### src/rtl/key_load_seq_if.sv
// Serial key-stream handshake between the key-provisioning side (master)
// and the key-load sequencer (slave).
interface key_load_seq_if;
   logic key_valid;
   logic key_bit;
   logic key_last;
   logic key_ready;

   modport master (
      output key_valid,
      output key_bit,
      output key_last,
      input  key_ready
   );

   modport slave (
      input  key_valid,
      input  key_bit,
      input  key_last,
      output key_ready
   );
endinterface

### src/rtl/key_load_seq.sv
// Key-load sequencer: collects a serial key plus one parity beat, checks the
// length and the even parity, then presents the key in parallel and releases
// the locked FSM from reset.
//
// state   | meaning
// --------+-----------------------------------------------------------
// S_IDLE  | locked FSM held in reset, waiting for start
// S_LOAD  | accepting key beats (MSB first), then the parity beat
// S_CHECK | one cycle: parity check over the collected key
// S_RUN   | key presented on key_out, locked FSM released
// S_ERR   | bad length or parity; locked FSM held in reset until clear
module key_load_seq #(
   parameter int KEY_W = 8
) (
   input  logic               clk,
   input  logic               rst,
   input  logic               start,
   input  logic               clear,
   key_load_seq_if.slave      kbus,
   output logic [KEY_W-1:0]   key_out,
   output logic               fsm_rst,
   output logic               done,
   output logic               err
);

   localparam int CW = $clog2(KEY_W + 1);

   typedef enum logic [2:0] {
      S_IDLE  = 3'd0,
      S_LOAD  = 3'd1,
      S_CHECK = 3'd2,
      S_RUN   = 3'd3,
      S_ERR   = 3'd4
   } state_t;

   state_t            state;
   state_t            state_nx;
   logic [CW-1:0]     cnt;
   logic [KEY_W-1:0]  sr;
   logic              par;
   logic              beat;
   logic              par_beat;

   logic              key_ready_nx;
   logic              fsm_rst_nx;
   logic              done_nx;
   logic              err_nx;
   logic [KEY_W-1:0]  key_out_nx;

   // key_ready is registered and high only in LOAD, so this is the accept strobe
   assign beat     = (state == S_LOAD) && kbus.key_ready && kbus.key_valid;
   assign par_beat = (cnt == CW'(KEY_W));

   // State register
   always_ff @(posedge clk or posedge rst) begin
      if (rst) state <= S_IDLE;
      else     state <= state_nx;
   end

   // Next-state decode; clear overrides every other input
   always_comb begin
      state_nx = state;
      if (clear) begin
         state_nx = S_IDLE;
      end else begin
         case (state)
            S_IDLE:  if (start) state_nx = S_LOAD;
            S_LOAD: begin
               if (beat) begin
                  if (par_beat)           state_nx = kbus.key_last ? S_CHECK : S_ERR;
                  else if (kbus.key_last) state_nx = S_ERR;
               end
            end
            S_CHECK: state_nx = (^sr ^ par) ? S_ERR : S_RUN;
            S_RUN:   state_nx = S_RUN;
            S_ERR:   state_nx = S_ERR;
            default: state_nx = S_IDLE;
         endcase
      end
   end

   // Output decode from the next state so every output is a plain register
   always_comb begin
      key_ready_nx = (state_nx == S_LOAD);
      fsm_rst_nx   = (state_nx != S_RUN);
      done_nx      = (state_nx == S_RUN);
      err_nx       = (state_nx == S_ERR);
      key_out_nx   = '0;
      // the key is captured only on the CHECK->RUN step and frozen while running
      if (state_nx == S_RUN) key_out_nx = (state == S_CHECK) ? sr : key_out;
   end

   // Output registers
   always_ff @(posedge clk or posedge rst) begin
      if (rst) begin
         kbus.key_ready <= 1'b0;
         fsm_rst        <= 1'b1;
         done           <= 1'b0;
         err            <= 1'b0;
         key_out        <= '0;
      end else begin
         kbus.key_ready <= key_ready_nx;
         fsm_rst        <= fsm_rst_nx;
         done           <= done_nx;
         err            <= err_nx;
         key_out        <= key_out_nx;
      end
   end

   // Beat counter, key shift register and parity capture
   always_ff @(posedge clk or posedge rst) begin
      if (rst) begin
         cnt <= '0;
         sr  <= '0;
         par <= 1'b0;
      end else if (clear) begin
         cnt <= '0;
      end else if ((state == S_IDLE) && start) begin
         cnt <= '0;
         sr  <= '0;
      end else if (beat) begin
         if (par_beat) begin
            par <= kbus.key_bit;
         end else begin
            sr  <= {sr[KEY_W-2:0], kbus.key_bit};
            cnt <= cnt + CW'(1);
         end
      end
   end

endmodule

### src/flat_wrapper.sv
// flat-port wrapper written by rule: the top's interface ports become plain ports
module key_load_seq_flat 
#(
   parameter int KEY_W = 8
)
  (clk, rst, start, clear, key_out, fsm_rst, done, err, kbus_key_valid, kbus_key_bit, kbus_key_last, kbus_key_ready);
  key_load_seq_if kbus_i ();
  input  logic clk;
  input  logic rst;
  input  logic start;
  input  logic clear;
  output logic [KEY_W-1:0] key_out;
  output logic fsm_rst;
  output logic done;
  output logic err;
  input wire logic [$bits(kbus_i.key_valid)-1:0] kbus_key_valid;
  input wire logic [$bits(kbus_i.key_bit)-1:0] kbus_key_bit;
  input wire logic [$bits(kbus_i.key_last)-1:0] kbus_key_last;
  output wire logic [$bits(kbus_i.key_ready)-1:0] kbus_key_ready;
  assign kbus_i.key_valid = kbus_key_valid;
  assign kbus_i.key_bit = kbus_key_bit;
  assign kbus_i.key_last = kbus_key_last;
  assign kbus_key_ready = kbus_i.key_ready;
  key_load_seq #(.KEY_W(KEY_W)) u_core (.clk(clk), .rst(rst), .start(start), .clear(clear), .kbus(kbus_i), .key_out(key_out), .fsm_rst(fsm_rst), .done(done), .err(err));
endmodule
### config.mk
export PLATFORM = ihp-sg13g2
export DESIGN_NAME = key_load_seq_flat
export DESIGN_NICKNAME = d
export VERILOG_FILES = /design/src/rtl/key_load_seq_if.sv /design/src/rtl/key_load_seq.sv /design/src/flat_wrapper.sv
export SDC_FILE = /design/constraint.sdc
export NUM_CORES = 1
export LEC_CHECK = 0
export ABC_AREA = 1
export ABC_CLOCK_PERIOD_IN_PS = 3000
export BUFFER_PORTS_ARGS = -buffer_cell sg13g2_buf_2
export CORE_MARGIN = 24
export CORE_UTILIZATION = 60
export CTS_CLUSTER_DIAMETER = 80
export CTS_CLUSTER_SIZE = 7
export DETAILED_ROUTE_END_ITERATION = 12
export PLACE_DENSITY = 0.94
export SLEW_MARGIN = 40
export SYNTH_ARGS = -nofsm -noshare
export SYNTH_HDL_FRONTEND = slang
export SYNTH_SLANG_ARGS = --single-unit
### constraint.sdc
create_clock -name clk -period 3 [get_ports clk]
set_input_delay 0.3 -clock clk [delete_from_list [all_inputs] [get_ports clk]]
set_output_delay 0.3 -clock clk [all_outputs]
set_load 0.005 [all_outputs]
==> impl_metrics.csv <==
group,metric,value,unit
die,taps,0,
grt,globalRouteTotalUtil,4.61,%
sta,drv_fanout,0,
final_layout,num-nets-final,193,
place,dp_hpwl,3.13,mm
power,p_leak,0.0845,uW
worst_setup_path,slowest_delay,0.27,ns
final_layout,regArea,1320,um2
worst_setup_path,cp_slowest_cell,"nor4_2",
routing,wirelength,3.81,mm
place,place_ws,1.68,ns
sta,fin_crit,1.33,ns
power,internal-power,535,uW
grt,antenna_found_initial,0,
sta,hold_viol_final,0,
worst_setup_path,cp_data_required_time,3.07,ns
sta,rsz0062_at_grt,"no",
sta,finalCritPeriodShare,44.4,%
worst_setup_path,critPathLaunchType,"flop",
clocking,worstSkewPairLatency,0.20,ns
grt,grt_max_degree,9,
synth,syn_area_per_cell,16.0,um2
die,start_util,64.5,%
power,seqPwrFrac,78.3,%
die,die_height,113,um
synth,synthFlopType,"dfrbpq_1",
hold_path,hold_class,"in -> reg",
die,die-area,12700,um2
routing,drt-wirelength-per-cell,20.6,um
synth,ys_seq_elements,27,
sta,clock.fmax,750,MHz
synth,syn_area,2510,um2
die,die_x,113,um
grt,grt_pass1_vias,1104,
clocking,cts_max_level,2,
power,pwr_density_cell,231,nW/um2
place,dp_cells,179,
place,port_buffers,18,
grt,grt_first_pass_wirelength,6.53,mm
sta,fin_tns_setup,0,ns
die,design.core.area,3890,um2
sta,hold_slack,0.235,ns
routing,drtPass1Iterations,4,
routing,antenna_left,0,
sta,finalWorstSetupSlack,1.67,ns
final_layout,area_growth,8.75,%
final_layout,diodes,0,
die,num_rows,16,
grt,globalRoute.totalOverflow,0,
clocking,cts_setup_buffers,0,
clocking,clock_sinks,27,
worst_setup_path,arrival,1.40,ns
worst_setup_path,cp_max_fo,8,
power,netSwitchingPower,96.4,uW
power,pwr-share-comb,5.1,%
final_layout,final_cells,185,
clocking,cts-hold-fix-buffers,0,
power,fin_total_pwr,631,uW
clocking,clk_pin_slew_worst_paths,0.07,ns
routing,drtIter0Drc,108,
sta,slew-limit-headroom,86.1,%
sta,clock_skew,0.0114,ns
sta,drv_slew,0,
clocking,cts_tree,"built",
sta,worst_pin_slew,0.348,ns
power,sw_frac_of_total,15.3,%
synth,syn_nets,164,
worst_setup_path,cp_cell_sequence,"nor4_2 > nand2_1 > nor4_1 > a21oi_2 > buf_1 > nor3_2",
final_layout,multi_input_area,980,um2
synth,synth_cells,157,
routing,vias,1051,
final_layout,post_route_cells_drive_above_1_share,27.0,%
synth,yosys_warnings,1,
worst_setup_path,endpoint_kind,"flop",
worst_setup_path,critical_path_class,"reg -> reg",
clocking,clock_path_buffers,2,
die,io_pins,19,
clocking,numCtsBuffers,5,
synth,ys_seq_area_share,52.7,%
status,status,"complete, no violations",
power,clkPwrFrac,16.7,%
sta,setup_violations,0,
run,maxCapViolations,0,
routing,vias_per_cell,5.68,
clocking,clk_root_buffer_cell,"buf_2",
routing,post-route-drc-count,0,
final_layout,fillerInstances,186,
power,irDropWorstVdd,1.66,mV
clocking,cts_resized,0,
synth,synth_cell_types,25,
place,gp_congestion,0.507,
synthesized netlist by cell type, types with 3 or more instances:
master | count | area share (%)
nor2_1 | 14 | 4.0
nand2_2 | 8 | 3.5
nand2b_1 | 3 | 1.1
dfrbpq_1 | 27 | 53
xnor2_1 | 3 | 1.7
nand3_1 | 5 | 1.8
inv_1 | 21 | 4.6
nand2_1 | 23 | 6.7
nor3_2 | 9 | 5.9
inv_2 | 4 | 1.2
o21ai_1 | 12 | 4.3
a21oi_1 | 11 | 4.0
final timing paths:
check / startpoint / depth (start not counted) / endpoint / slack (ns)
worst min-delay path: clear / 2 / u_core.err$_DFF_PP0_ / 0.24
max in group asynchronous: rst / 4 / u_core.done$_DFF_PP0_ / 2.05
min in group asynchronous: rst / 2 / u_core.sr[6]$_DFFE_PP0P_ / 0.42
worst max-delay path: u_core.cnt[1]$_DFFE_PP0P_ / 6 / u_core.key_out[2]$_DFFE_PP0P_ / 1.67
worst max register to register: u_core.cnt[1]$_DFFE_PP0P_ / 6 / u_core.key_out[2]$_DFFE_PP0P_ / 1.67
worst min register to register: u_core.par$_DFFE_PP0P_ / 2 / u_core.par$_DFFE_PP0P_ / 0.33
worst max-delay path, delay by kind of cell (launching register included):
kind            cells  cell delay, ns
compound gates      1            0.09
buf+inv             1            0.21
simple gates        4            0.69
flops               1            0.22
per-layer routing:
metal | wire [um] | share of wire (%) | GRT usage [%]
Metal5 | 0 | 0 | 0
Metal4 | 114 | 3.0 | 0
Metal3 | 1470 | 39 | 6.67
Metal2 | 2220 | 58 | 12.5
per-stage QoR:
step	instance area [um2]	util (%)
after floorplan	2510	-
after global placement	2680	68.8
after detailed placement	2680	68.8
after CTS	2730	70.1
after global routing	2730	70.1
final	2730	70.1
cell usage in the layout (no fill, tap or decap), types with 2 or more instances in the layout:
master,instances
inv_1,22
xnor2_1,3
buf_1,8
dfrbpq_1,27
xor2_1,2
buf_2,23
nand2_1,23
nand2_2,8
a21oi_1,11
nand2b_1,3
inv_2,4
nor2_1,14
o21ai_1,12
nor3_2,9
nor2b_1,2
a21oi_2,2
nand3_1,5
flip-flops by register name, summed over array words and instances (netlist names):
signal / flops
u_core.fsm_rst: 1
u_core.cnt: 4
u_core.done: 1
u_core.sr: 8
u_core.err: 1
u_core.kbus.key_ready: 1
u_core.par: 1
u_core.state: 2
u_core.key_out: 8
final cells by class:
| cell class | count | area share, % |
|---|---|---|
| clock inverters | 1 | 0.199 |
| inverters | 26 | 5.65 |
| multi-input cells | 100 | 35.9 |
| flip-flops and latches | 27 | 48.5 |
| clock buffers | 5 | 1.66 |
| repair buffers | 26 | 8.11 |
power by group through the flow:
stage	clock (uW)	sequential, uW	combinational (uW)
3_3_place_gp	0	505	30.5
5_1_grt	119	493	36.8
2_1_floorplan	0	504	24.4
3_5_place_dp	0	505	32.0
4_1_cts	108	494	32.3
6_report	105	494	32.1
cells by family (layout without fill, tap and decap cells):
family          after synthesis  count (layout)  synth area share, %
simple gates                 69              69                 26.2
buf+inv                      30              58                 8.24
flops                        27              27                 52.7
compound gates               26              26                 9.90
xor+xnor                      5               5                 2.89
No activity file was read; power rests on OpenSTA's default activity.
